`src/rtl/buzzer_arbiter_if.sv`:
```
// Control and result bundle between a quiz-game host and the buzzer arbiter.
// The master side arms/acks rounds; the slave side reports the locked result.
interface buzzer_arbiter_if #(
  parameter int NUM_PLAYERS = 4,
  parameter int TS_WIDTH    = 32
);
  localparam int ID_W = ($clog2(NUM_PLAYERS) > 1) ? $clog2(NUM_PLAYERS) : 1;

  logic                   arm;
  logic                   ack;
  logic [TS_WIDTH-1:0]    timeout_cycles;
  logic [1:0]             state;
  logic                   result_valid;
  logic [ID_W-1:0]        winner_id;
  logic [NUM_PLAYERS-1:0] winner_onehot;
  logic [TS_WIDTH-1:0]    reaction_time;
  logic                   tie;
  logic                   timed_out;
  logic [NUM_PLAYERS-1:0] disq;
  logic                   irq;

  modport master (
    output arm, ack, timeout_cycles,
    input  state, result_valid, winner_id, winner_onehot, reaction_time,
           tie, timed_out, disq, irq
  );

  modport slave (
    input  arm, ack, timeout_cycles,
    output state, result_valid, winner_id, winner_onehot, reaction_time,
           tie, timed_out, disq, irq
  );
endinterface

```
`src/rtl/buzzer_arbiter.sv`:
```
// First-press buzzer arbiter: synchronise and debounce player buttons, then
// lock the lowest-index eligible press (or a timeout) once per armed round.
module buzzer_arbiter #(
  parameter int NUM_PLAYERS     = 4,
  parameter int DEBOUNCE_CYCLES = 500000,
  parameter int TS_WIDTH        = 32,
  parameter int ACTIVE_LOW      = 1
) (
  input  logic                   clk_clk,
  input  logic                   reset_reset,
  input  logic [NUM_PLAYERS-1:0] buttons_export,
  output logic [NUM_PLAYERS-1:0] debounced,
  buzzer_arbiter_if.slave        bus
);
  localparam int ID_W  = ($clog2(NUM_PLAYERS) > 1) ? $clog2(NUM_PLAYERS) : 1;
  localparam int CNT_W = ($clog2(DEBOUNCE_CYCLES + 1) > 1) ? $clog2(DEBOUNCE_CYCLES + 1) : 1;

  typedef enum logic [1:0] {
    IDLE   = 2'd0,
    ARMED  = 2'd1,
    LOCKED = 2'd2
  } state_e;

  state_e state_q, state_d;

  logic [NUM_PLAYERS-1:0] raw, sync1, sync2, deb, deb_q;
  logic [CNT_W-1:0]       db_cnt [NUM_PLAYERS];
  logic [NUM_PLAYERS-1:0] press, eligible, disq_q, onehot_low;
  logic [TS_WIDTH-1:0]    timer;
  logic [ID_W-1:0]        low_id;
  logic                   multi, timeout_hit;
  logic                   load_round, lock_press, lock_timeout, clear_all;

  logic [ID_W-1:0]        win_id_q;
  logic [NUM_PLAYERS-1:0] win_onehot_q;
  logic [TS_WIDTH-1:0]    rt_q;
  logic                   tie_q, timed_out_q, irq_q;

  assign raw = (ACTIVE_LOW != 0) ? ~buttons_export : buttons_export;

  // Synchroniser and per-channel debounce; any bounce restarts that channel's count.
  always_ff @(posedge clk_clk) begin
    if (reset_reset) begin
      // NOTE: sequential state uses non-blocking assignments so every register
      // samples pre-edge values regardless of statement order.
      sync1 <= '0;
      sync2 <= '0;
      deb   <= '0;
      deb_q <= '0;
      // NOTE: the counter array is small and must read as zero after reset, so
      // it is cleared element by element rather than left uninitialised like RAM.
      for (int i = 0; i < NUM_PLAYERS; i++) db_cnt[i] <= '0;
    end else begin
      sync1 <= raw;
      sync2 <= sync1;
      deb_q <= deb;
      for (int i = 0; i < NUM_PLAYERS; i++) begin
        if (sync2[i] != deb[i]) begin
          if (db_cnt[i] == CNT_W'(DEBOUNCE_CYCLES - 1)) begin
            deb[i]    <= sync2[i];
            db_cnt[i] <= '0;
          end else begin
            db_cnt[i] <= db_cnt[i] + CNT_W'(1);
          end
        end else begin
          db_cnt[i] <= '0;
        end
      end
    end
  end

  assign press       = deb & ~deb_q;
  assign eligible    = (state_q == ARMED) ? (press & ~disq_q) : '0;
  assign onehot_low  = eligible & (~eligible + NUM_PLAYERS'(1));
  assign multi       = |(eligible & (eligible - NUM_PLAYERS'(1)));
  assign timeout_hit = (state_q == ARMED) && (bus.timeout_cycles != '0) &&
                       (timer == bus.timeout_cycles - TS_WIDTH'(1));

  always_comb begin
    low_id = '0;
    for (int i = NUM_PLAYERS - 1; i >= 0; i--) begin
      if (eligible[i]) low_id = ID_W'(i);
    end
  end

  always_ff @(posedge clk_clk) begin
    if (reset_reset) state_q <= IDLE;
    else             state_q <= state_d;
  end

  // Priority inside a round: ack, then arm (restart), then a press, then timeout.
  always_comb begin
    // NOTE: every output of this block is defaulted first so no path can
    // leave a value unassigned and infer a latch.
    state_d      = state_q;
    load_round   = 1'b0;
    lock_press   = 1'b0;
    lock_timeout = 1'b0;
    clear_all    = 1'b0;
    unique case (state_q)
      IDLE: begin
        if (bus.arm && !bus.ack) begin
          state_d    = ARMED;
          load_round = 1'b1;
        end
      end
      ARMED: begin
        if (bus.ack) begin
          state_d   = IDLE;
          clear_all = 1'b1;
        end else if (bus.arm) begin
          load_round = 1'b1;
        end else if (|eligible) begin
          state_d    = LOCKED;
          lock_press = 1'b1;
        end else if (timeout_hit) begin
          state_d      = LOCKED;
          lock_timeout = 1'b1;
        end
      end
      LOCKED: begin
        if (bus.ack) begin
          state_d   = IDLE;
          clear_all = 1'b1;
        end
      end
      default: state_d = IDLE;
    endcase
  end

  always_ff @(posedge clk_clk) begin
    if (reset_reset) begin
      timer        <= '0;
      disq_q       <= '0;
      win_id_q     <= '0;
      win_onehot_q <= '0;
      rt_q         <= '0;
      tie_q        <= 1'b0;
      timed_out_q  <= 1'b0;
      irq_q        <= 1'b0;
    end else begin
      irq_q <= lock_press | lock_timeout;

      // A disqualified player regains eligibility once their button is released.
      if (clear_all)       disq_q <= '0;
      else if (load_round) disq_q <= deb;
      else                 disq_q <= disq_q & deb;

      if (load_round)                               timer <= '0;
      else if (state_q == ARMED && timer != '1)     timer <= timer + TS_WIDTH'(1);

      if (lock_press) begin
        win_id_q     <= low_id;
        win_onehot_q <= onehot_low;
        rt_q         <= timer;
        tie_q        <= multi;
        timed_out_q  <= 1'b0;
      end else if (lock_timeout) begin
        win_id_q     <= '0;
        win_onehot_q <= '0;
        rt_q         <= timer;
        tie_q        <= 1'b0;
        timed_out_q  <= 1'b1;
      end else if (clear_all) begin
        win_id_q     <= '0;
        win_onehot_q <= '0;
        rt_q         <= '0;
        tie_q        <= 1'b0;
        timed_out_q  <= 1'b0;
      end
    end
  end

  assign debounced         = deb;
  assign bus.state         = state_q;
  assign bus.result_valid  = (state_q == LOCKED);
  assign bus.winner_id     = win_id_q;
  assign bus.winner_onehot = win_onehot_q;
  assign bus.reaction_time = rt_q;
  assign bus.tie           = tie_q;
  assign bus.timed_out     = timed_out_q;
  assign bus.disq          = disq_q;
  assign bus.irq           = irq_q;
endmodule

```
`src/flat_wrapper.sv`:
```
// flat-port wrapper written by rule: the top's interface ports become plain ports
module buzzer_arbiter_flat 
#(
  parameter int NUM_PLAYERS     = 4,
  parameter int DEBOUNCE_CYCLES = 500000,
  parameter int TS_WIDTH        = 32,
  parameter int ACTIVE_LOW      = 1
)
  (clk_clk, reset_reset, buttons_export, debounced, bus_arm, bus_ack, bus_timeout_cycles, bus_state, bus_result_valid, bus_winner_id, bus_winner_onehot, bus_reaction_time, bus_tie, bus_timed_out, bus_disq, bus_irq);
  buzzer_arbiter_if #(.NUM_PLAYERS(NUM_PLAYERS), .TS_WIDTH(TS_WIDTH)) bus_i ();
  input  logic clk_clk;
  input  logic reset_reset;
  input  logic [NUM_PLAYERS-1:0] buttons_export;
  output logic [NUM_PLAYERS-1:0] debounced;
  input wire logic [$bits(bus_i.arm)-1:0] bus_arm;
  input wire logic [$bits(bus_i.ack)-1:0] bus_ack;
  input wire logic [$bits(bus_i.timeout_cycles)-1:0] bus_timeout_cycles;
  output wire logic [$bits(bus_i.state)-1:0] bus_state;
  output wire logic [$bits(bus_i.result_valid)-1:0] bus_result_valid;
  output wire logic [$bits(bus_i.winner_id)-1:0] bus_winner_id;
  output wire logic [$bits(bus_i.winner_onehot)-1:0] bus_winner_onehot;
  output wire logic [$bits(bus_i.reaction_time)-1:0] bus_reaction_time;
  output wire logic [$bits(bus_i.tie)-1:0] bus_tie;
  output wire logic [$bits(bus_i.timed_out)-1:0] bus_timed_out;
  output wire logic [$bits(bus_i.disq)-1:0] bus_disq;
  output wire logic [$bits(bus_i.irq)-1:0] bus_irq;
  assign bus_i.arm = bus_arm;
  assign bus_i.ack = bus_ack;
  assign bus_i.timeout_cycles = bus_timeout_cycles;
  assign bus_state = bus_i.state;
  assign bus_result_valid = bus_i.result_valid;
  assign bus_winner_id = bus_i.winner_id;
  assign bus_winner_onehot = bus_i.winner_onehot;
  assign bus_reaction_time = bus_i.reaction_time;
  assign bus_tie = bus_i.tie;
  assign bus_timed_out = bus_i.timed_out;
  assign bus_disq = bus_i.disq;
  assign bus_irq = bus_i.irq;
  buzzer_arbiter #(.NUM_PLAYERS(NUM_PLAYERS), .DEBOUNCE_CYCLES(DEBOUNCE_CYCLES), .TS_WIDTH(TS_WIDTH), .ACTIVE_LOW(ACTIVE_LOW)) u_core (.clk_clk(clk_clk), .reset_reset(reset_reset), .buttons_export(buttons_export), .debounced(debounced), .bus(bus_i));
endmodule
```
`config.mk`:
```
export PLATFORM = ihp-sg13g2
export DESIGN_NAME = buzzer_arbiter_flat
export DESIGN_NICKNAME = d
export VERILOG_FILES = /design/src/rtl/buzzer_arbiter_if.sv /design/src/rtl/buzzer_arbiter.sv /design/src/flat_wrapper.sv
export SDC_FILE = /design/constraint.sdc
export NUM_CORES = 1
export LEC_CHECK = 0
export BUFFER_PORTS_ARGS = -buffer_cell sg13g2_buf_2
export CELL_PAD_IN_SITES_DETAIL_PLACEMENT = 0
export CELL_PAD_IN_SITES_GLOBAL_PLACEMENT = 1
export CORE_AREA = 18 18 185 254
export DETAILED_ROUTE_END_ITERATION = 12
export DIE_AREA = 0 0 203 272
export PLACE_DENSITY_LB_ADDON = 0.12
export SETUP_SLACK_MARGIN = 0.2
export SLEW_MARGIN = 20
export SYNTH_ARGS = -nofsm -noshare
export SYNTH_HDL_FRONTEND = slang
export SYNTH_SLANG_ARGS = --single-unit
```
`constraint.sdc`:
```
create_clock -name clk_clk -period 2.25 [get_ports clk_clk]
set_clock_uncertainty 0.15 [all_clocks]
set_input_delay 0.225 -clock clk_clk [delete_from_list [all_inputs] [get_ports clk_clk]]
set_output_delay 0.225 -clock clk_clk [all_outputs]
set_load 0.02 [all_outputs]
```
== Word level (Yosys, flattened, before mapping) ==
Memories as Yosys holds them, arrays and structs flattened.
Cells that the tools add are included.

* Bits in writable memories: 76
* Word-level logic and storage cells: 182
* Memories: 1
* Register bits: 95
* Output and inout port bits: 52
* Input port bits: 40

* Bitwise gates (word level): 22
* Reductions and logical operators: 20
* Equal/unequal tests: 16
* Multiplexer cells: 99
* Add/sub/neg operators: 8

{| class="wikitable"
|+ Memories
! memory !! words !! width !! read ports !! clocked after Yosys merged registers in !! write ports !! RTL line !! source
|-
| u_core.db_cnt || 4 || 19 || 4 || 0 || 4 || buzzer_arbiter.sv:27 || <nowiki>logic [CNT_W-1:0] db_cnt [NUM_PLAYERS];</nowiki>
|}

{| class="wikitable"
|+ Operators by type and width
! kind !! number
|-
| $mux W19 || 12
|-
| $mux W32 || 3
|-
| $add A19 B1 Y19 const B || 4
|-
| $eq A19 B19 Y1 const B || 4
|-
| $mux W1 || 64
|-
| $add A32 B1 Y32 const B || 1
|-
| $eq A32 B32 Y1 || 1
|-
| $ne A32 B32 Y1 const B || 1
|-
| $reduce_bool A32 Y1 || 1
|-
| $sub A32 B1 Y32 const B || 1
|-
| $mux W2 || 13
|-
| $and A4 B4 Y4 || 5
|-
| $mux W4 || 5
|-
| $not A4 Y4 || 4
|-
| $or A1 B1 Y1 || 13
|-
| $reduce_and A2 Y1 || 4
|-
| $reduce_or A2 Y1 || 4
|-
| $reduce_or A4 Y1 || 2
|-
| $pmux W2 S3 || 1
|-
| $add A4 B1 Y4 const B || 1
|-
| $logic_and A1 B1 Y1 || 4
|-
| $ne A1 B1 Y1 || 4
|-
| $ne A4 B3 Y1 const B || 1
|-
| $reduce_and A4 Y1 || 1
|-
| other kinds (11) || 11
|}

== Depth between registers and ports, before layout ==
Gate-level depths: netlist (run 1).

* Depth after elaboration: 11
* Mapped depth: 15

== Least setup slack after synthesis (run 1) ==
No wires, ideal clock.

* Path type: input port to flip-flop
* From: input bus_timeout_cycles[4]
* To: register u_core.rt_q[11], in the netlist u_core.bus.reaction_time[11]
* Arrival: 1.974 ns
* Stages on the path: 14
* Path slack: 0.004 ns
* Path buffers: 5
* Required time: 1.978 ns
* Path through: buf_1 > nor4_2 > nand4_1 > buf_4 > o21ai_1 > mux2_1 > nor4_1 > and4_1 > a21oi_1 > buf_4 > o21ai_1 > buf_8 > buf_8 > o21ai_1

* Longest elaborated chain between the ends: 10
* Elaborated cells between the ends (all ways): 13
* Those cells by class: 1 x add/sub; 1 x eq/ne; 7 x mux; 4 x reduce/logical

{| class="wikitable"
|+ Ends and longest elaborated chain
! element !! RTL line !! source
|-
| start: declaration || flat_wrapper.sv:17 || <nowiki>input wire logic [$bits(bus_i.timeout_cycles)-1:0] bus_timeout_cycles;</nowiki>
|-
| $sub A32 B1 Y32 / $reduce_bool A32 Y1 (equally long branches) || buzzer_arbiter.sv:77, buzzer_arbiter.sv:76 ||
|-
| $eq A32 B32 Y1 / $logic_and A1 B1 Y1 (equally long branches) || buzzer_arbiter.sv:77, buzzer_arbiter.sv:76 ||
|-
| $logic_and A1 B1 Y1 * || buzzer_arbiter.sv:76 || <nowiki>assign timeout_hit = (state_q == ARMED) && (bus.timeout_cycles != '0) &&</nowiki>
|-
| $mux W1 * || buzzer_arbiter.sv:116 || <nowiki>end else if (timeout_hit) begin</nowiki>
|-
| $mux W1 * || buzzer_arbiter.sv:113 || <nowiki>end else if (|eligible) begin</nowiki>
|-
| $mux W1 * || buzzer_arbiter.sv:111 || <nowiki>end else if (bus.arm) begin</nowiki>
|-
| $mux W1 * || buzzer_arbiter.sv:108 || <nowiki>if (bus.ack) begin</nowiki>
|-
| $mux W1 * || buzzer_arbiter.sv:100 || <nowiki>unique case (state_q)</nowiki>
|-
| $mux W32 || buzzer_arbiter.sv:158 || <nowiki>end else if (lock_timeout) begin</nowiki>
|-
| $mux W32 || buzzer_arbiter.sv:152 || <nowiki>if (lock_press) begin</nowiki>
|-
| end signal: assignment || buzzer_arbiter.sv:155 || <nowiki>rt_q <= timer;</nowiki>
|-
| end signal: assignment || buzzer_arbiter.sv:161 || <nowiki>rt_q <= timer;</nowiki>
|-
| end: declaration || buzzer_arbiter.sv:36 || <nowiki>logic [TS_WIDTH-1:0] rt_q;</nowiki>
|}

Mark *: on every way between the ends. The rest lies on a longest branch, timed or not.
A chain may end at the register's enable or synchronous reset.

== Worst setup path after layout (run 1) ==
* From: input bus_timeout_cycles[17]
* To: register u_core.rt_q[12], in the netlist u_core.bus.reaction_time[12]

The elaborated chain is that of the path after synthesis.

==> summary.txt, run 1 <==
Logic synthesis
  • Avg Cell Area, Syn: 16.7 sq um
  • Seq/Total Area, Yosys: 50.9%
  • Cells after Synth: 989
  • Warnings, synthesis: 1
  • Yosys cell types: 31
  • Flops & latches, synth: 171
  • Cell Area, Synth: 16500 sq um
  • Ys flop type: dfrbpq_1

Timing
  • Endpoints failing setup: 0
  • Slew Limit Headroom: 84.4%
  • Final setup TNS: 0 ps
  • Worst-Margin Slew: ~390 ps
  • Slew Viols, Final: 0
  • Post-route clock period utilization: 87.9%
  • Unrepaired setup endpoints after global routing: yes
  • Hold Violations, Final: 0
  • PnR worst setup slack: 273 ps
  • Fin crit period: 1980 ps
  • Max-fanout violation count: 1
  • Peak Freq: 506 MHz

Clock network
  • TritonCTS clock tree: built
  • Skew-Pair Late Insertion Delay: about 380 ps
  • Root buffer cell: buf_8
  • H-tree Lvls: 5
  • Clock sinks: between 150 and 200
  • Clock Tree Buf Depth: 3
  • CTS buffer count: 49
  • Clk slew on worst S/H paths: 30 ps

Layout
  • Most frequent cells in the layout: 171 x tiehi, 166 x dfrbpq_1, 134 x nor2_1
  • Nets: around 1.4k
  • Ant diodes: 0
  • Most common cell after layout, fill and taps aside: tiehi
  • Layout area overhead: 24.7%
  • Final Core Density: 52.6%
  • # fillers: 2314
  • Share of cells above drive strength 1: 13.7%

Placed design
  • Pre-CTS setup slack: -102 ps
  • Port Buffers: 91
  • Final GP Congestion: between 0.5 and 0.6
  • Dpl hpwl: 22.8 mm

Global routing
  • Grt total ovfl: 0
  • Largest net degree at the start of global routing: 17
  • First-pass GRT wire length: 47.2 mm
  • Initial antenna violation count: 0
  • GRT Util Overall: under 10%
  • Number of global-route vias before repair: 7364

Die
  • Well tap count: 0
  • Die Span X: 203 um
  • Die area: 55200 sq um
  • # IOs: between 90 and 100
  • # rows: between 60 and 70
  • Placeable Area: 39000 sq um
  • Initial Utilization: 42.2%
  • Die Ht: 272 um

Routing
  • DRC errors left: 0
  • Metal2 wire length: 16.8 mm
  • Iter 0 DRT Violations: 285
  • Top sig layer: Metal4
  • WL Metal4: 660 um
  • Via density: between 5 and 6
  • Routed WL per cell: 21.9 um
  • Pre-Repair DR Iteration Count: 4
  • Routed vias: 6991
  • Metal3 Wirelength: 11.9 mm
  • Routed Antenna Nets: 0
  • Total Wirelength: 29.4 mm

Setup path
  • Critical Path RT: approximately 2400 ps
  • CP Launch Point: bus_timeout_cycles[17]
  • CP startpoint kind: input port
  • Crit path DAT: 2080 ps
  • R2R Path Start: u_core.timer[3]
  • Critical path capture point type: flip-flop
  • Kind of critical path: input port to flip-flop
  • Critical path peak fanout: 8

Pwr
  • Worst vdd rail ir drop: 4.03 mV
  • Pwr/cell area: 364 nW/um^2
  • Static Leakage: 1240 nW

Flow run
  • Max Cap Viol: 0

Hold path
  • Hold_sp: u_core.sync1[1]
  • Hold WC Path Type: flip-flop to flip-flop

Run status
  • Failing checks: fanout limit
  • Result of the run: finished, violations left
## flip-flops by register name (all words and copies together) (netlist names)
signal and cells:
u_core.bus.reaction_time 32, u_core.bus.winner_id 2, u_core.deb_q 4, u_core.bus.state 2
u_core.sync2 4, u_core.bus.irq 1, u_core.bus.timed_out 1, u_core.bus.disq 4
u_core.sync1 4, u_core.bus.tie 1, u_core.timer 32, u_core.db_cnt 76
u_core.debounced 4, u_core.bus.winner_onehot 4
## cells by family after synthesis
group	share of synthesized area [%]
xor+xnor	11.6
compound gates	5.36
mux	0.992
flops	50.9
other cells	0.0441
buf+inv	6.30
simple gates	24.8
## what timing repair did
item | CTS | global route
gates cloned | 0 | 0
pin swaps | 0 | 8
endpoints found under the hold margin | 12 | 0
hold buffers | 7 | 0
setup endpoints to repair | 21 | 48
resized for setup | 1 | 12
setup buffers | 0 | 3
## synthesized netlist by cell type (all sizes together), types with 3 or more instances
library cell	number	area, sq um
and4	20	290
nand2	51	370
nor2b	15	136
nor3	20	181
or2	12	109
xor2	56	813
mux2	9	163
nor2	134	973
o21ai	57	517
dfrbpq	171	8380
a21oi	20	181
nand3b	38	483
xnor2	76	1100
or3	4	50.8
nand2b	21	191
nand3	34	308
nand4	21	229
a221oi	3	43.5
and3	10	127
a22oi	6	65.1
a21o	6	76.2
and2	22	200
inv	67	365
nor4	29	348
buf	80	673
or4	6	87.1
## final cells by class
type,count,area (sq um),share of cell area [%]
Tie cell,171,1240,6.04
Inverter,67,365,1.78
Sequential cell,171,8390,40.8
Clock inverter,11,59.9,0.292
Multi-Input combinational cell,670,7100,34.6
Timing Repair Buffer,205,1880,9.15
Clock buffer,49,1500,7.32
## critical path, stage by stage
cell	delay, ps
buf_2	60
buf_1	100
or4_1	270
nor4_1	300
nand3_1	160
a21o_1	140
a22oi_1	80
and4_1	190
a21oi_2	80
o21ai_1	160
buf_8	140
buf_2	100
o21ai_1	70
## routing by layer
layer,GRT usage [%],up-vias
Metal1,-,3920
Metal2,19.7,3013
Metal3,10.7,58
Metal4,0.0571,0
Metal5,0,-
## power by group
part	internal, mW	switching, mW
clock network	2.12	1.00
registers	4.13	0.00433
logic	0.0844	0.137
total	6.34	1.14
## worst paths after layout
kind	depth (start not counted)	to	slack, ps
setup / recovery	13	u_core.bus.reaction_time[12]	270
hold / removal	1	u_core.sync2[1]	110
setup reg to reg	11	u_core.bus.reaction_time[12]	300
hold reg to reg	1	u_core.sync2[1]	110
## through the flow
step | hold WS, ps | cell area [sq um] | total power [mW] | cells
global route | 121 | 20500 | 7.72 | 1344
global placement | 99.3 | 18800 | 4.38 | 1274
detailed placement | 105 | 18800 | 4.38 | 1274
floorplan | 96.4 | 17800 | 4.30 | 1159
finish | 112 | 20500 | 7.48 | 1344
CTS | 115 | 20500 | 7.54 | 1341
(Power assumes the default switching activity.)
==> run 2, diff against run 1 <==
--- a/config.mk
+++ b/config.mk
@@ -8,9 +8,10 @@
 export BUFFER_PORTS_ARGS = -buffer_cell sg13g2_buf_2
 export CELL_PAD_IN_SITES_DETAIL_PLACEMENT = 0
 export CELL_PAD_IN_SITES_GLOBAL_PLACEMENT = 1
-export CORE_AREA = 18 18 185 254
+export CORE_AREA = 25 25 192 261
 export DETAILED_ROUTE_END_ITERATION = 12
-export DIE_AREA = 0 0 203 272
+export DIE_AREA = 0 0 217 286
+export MAX_ROUTING_LAYER = Metal4
 export PLACE_DENSITY_LB_ADDON = 0.12
 export SETUP_SLACK_MARGIN = 0.2
 export SLEW_MARGIN = 20
==> summary.txt, run 2 (synthesis gave the netlist of run 1 again) <==
Clock network
  • Skew-Pair Late Insertion Delay: ~380 ps
  • H-tree Lvls: 5
  • Clock sinks: about 170
  • Root buffer cell: buf_8
  • TritonCTS clock tree: built
  • Clk slew on worst S/H paths: approximately 30 ps
  • CTS buffer count: between 40 and 50
  • Clock Tree Buf Depth: 3

Die
  • Initial Utilization: between 40% and 50%
  • Die Span X: ~220 um
  • # IOs: slightly above 90
  • Die Ht: 286 um
  • Well tap count: 0
  • Placeable Area: 39000 sq um
  • # rows: 62
  • Die area: 62100 sq um

Timing
  • Peak Freq: 492 MHz
  • Endpoints failing setup: 0
  • Fin crit period: between 2000 and 2500 ps
  • Unrepaired setup endpoints after global routing: yes
  • Hold Violations, Final: 0
  • Worst-Margin Slew: 403 ps
  • Max-fanout violation count: 1
  • Slew Viols, Final: 0
  • Slew Limit Headroom: 83.9%
  • Post-route clock period utilization: between 90% and 100%
  • Final setup TNS: 0 ps

Layout
  • Fin cells: 1352
  • # fillers: 2244
  • Nets: approximately 1.4k
  • Ant diodes: 0
  • FF/Latch Area: 8380 sq um
  • Most common cell after layout, fill and taps aside: tiehi
  • Largest register FFs: 76
  • Layout area overhead: 25.8%
  • Top reg by flops: u_core.db_cnt
  • Share of cells above drive strength 1: 13.0%
  • Multi-input combinational cell area: between 7000 and 8000 sq um
  • Most frequent cells in the layout: 171 x tiehi, 168 x dfrbpq_1, 134 x nor2_1

Hold path
  • Hold endpoint: u_core.sync2[2]
  • Hold_sp: u_core.sync1[2]
  • Worst Hold Depth: 1
  • Hold WC Path Type: flip-flop to flip-flop

Global routing
  • Number of global-route vias before repair: 7415
  • Initial antenna violation count: 0
  • Grt total ovfl: 0
  • First-pass GRT wire length: approximately 48 mm
  • GRT Util Overall: 9.30%
  • Largest net degree at the start of global routing: 17

Setup path
  • Buf+Inv Stages, Crit Path: 5
  • Critical path capture point type: flip-flop
  • Critical path peak fanout: 7
  • Critical Path RT: 2360 ps
  • R2R cell count: 12
  • CP startpoint kind: input port
  • Slowest stage delay, CP: 230 ps
  • R2R Path Start: u_core.timer[3]
  • Crit-path cells: buf_16 > nor4_2 > nand4_1 > buf_4 > o21ai_1 > mux2_1 > nor4_2 > and4_1 > a21oi_2 > o21ai_1 > buf_4 > buf_2 > buf_8 > o21ai_1
  • Worst path slowest cell: and4_1
  • Kind of critical path: input port to flip-flop
  • CP most frequent cell: o21ai_1
  • Reg2reg setup slack: 230 ps
  • CP delay by family, top: simple AND/OR/NAND/NOR gates
  • Worst r2r dst: u_core.bus.reaction_time[27]
  • Crit path DAT: 2140 ps

Pwr
  • Switching part of the total power: 15.2%
  • Sequential share of power: 55.2%
  • Clk pwr share: between 40% and 50%
  • Combinational fraction of design power: 3.1%
  • Sw power: roughly 1.1 mW
  • Internal power: between 6 and 7 mW
  • Static Leakage: approximately 1200 nW
  • Worst vdd rail ir drop: 5.78 mV
  • Pwr/cell area: about 360 nW/um^2

Routing
  • Total Wirelength: just over 30 mm
  • Routed Antenna Nets: 0
  • Iter 0 DRT Violations: 330
  • DRC errors left: 0
  • Routed WL per cell: 22.6 um
  • WL Metal4: ~420 um
  • Routed vias: ~7.1k
  • Metal2 wire length: 17.4 mm
  • Pre-Repair DR Iteration Count: 4
  • Via density: 5.24
  • Metal3 Wirelength: 12.7 mm

Placed design
  • Dpl hpwl: 23.6 mm
  • Port Buffers: 91
  • Final GP Congestion: around 0.62
  • Post-Place Cells: 1273

Run status
  • Failing checks: fanout limit
  • Result of the run: finished, violations left

Flow run
  • Max Cap Viol: 0
run 2: timing repair:
action	in CTS	in global routing
pin swaps	0	20
gates cloned	0	0
hold buffers	10	0
endpoints found under the setup margin	27	63
setup buffers	0	9
hold endpoints to repair	11	0
resized for setup	3	15
run 2: final cells by class:
type,instances,share of cell area (%)
Clock buffer,49,7.26
Timing Repair Buffer,213,9.81
Tie cell,171,5.99
Sequential cell,171,40.5
Inverter,67,1.76
Clock inverter,11,0.289
Multi-Input combinational cell,670,34.4
run 2: worst max-delay path by stage:
stage	from	end	slack (ps)	cells after the start
after floorplan	bus_timeout_cycles[0]	u_core.bus.reaction_time[11]	80	14
after global placement	bus_timeout_cycles[17]	u_core.bus.reaction_time[28]	-170	14
after detailed placement	bus_timeout_cycles[1]	u_core.bus.reaction_time[27]	-200	14
after CTS	bus_timeout_cycles[1]	u_core.bus.reaction_time[2]	210	14
after global routing	bus_timeout_cycles[2]	u_core.bus.reaction_time[2]	110	14
final	bus_timeout_cycles[2]	u_core.bus.reaction_time[27]	220	14
run 2: layer usage:
metal | track usage, % | vias up | share of wire (%)
Metal1 | - | 3943 | -
Metal2 | 17.7 | 3089 | 57
Metal3 | 9.96 | 58 | 42
Metal4 | 0.0426 | 0 | 1.4
Metal5 | - | - | 0
run 2: stage by stage:
| step | power (mW) | setup slack (ps) | instance area [sq um] | util [%] | hold slack (ps) |
|---|---|---|---|---|---|
| final | 7.49 | 216 | 20700 | 53.1 | 106 |
| after global routing | 7.72 | 106 | 20700 | 53.1 | 116 |
| after CTS | 7.53 | 205 | 20500 | 52.5 | 108 |
| after detailed placement | 4.37 | -203 | 18800 | 48.1 | 100 |
| after global placement | 4.37 | -175 | 18800 | 48.1 | 97.5 |
| after floorplan | 4.30 | 84.2 | 17800 | - | 96.4 |
run 2: power by group through the flow:
| stage | Sequential, mW | Clock (mW) | Combinational [mW] |
|---|---|---|---|
| 2_1_floorplan | 4.17 | 0 | 0.133 |
| 3_3_place_gp | 4.17 | 0 | 0.207 |
| 3_5_place_dp | 4.17 | 0 | 0.206 |
| 4_1_cts | 4.13 | 3.18 | 0.219 |
| 5_1_grt | 4.13 | 3.33 | 0.261 |
| 6_report | 4.13 | 3.12 | 0.232 |
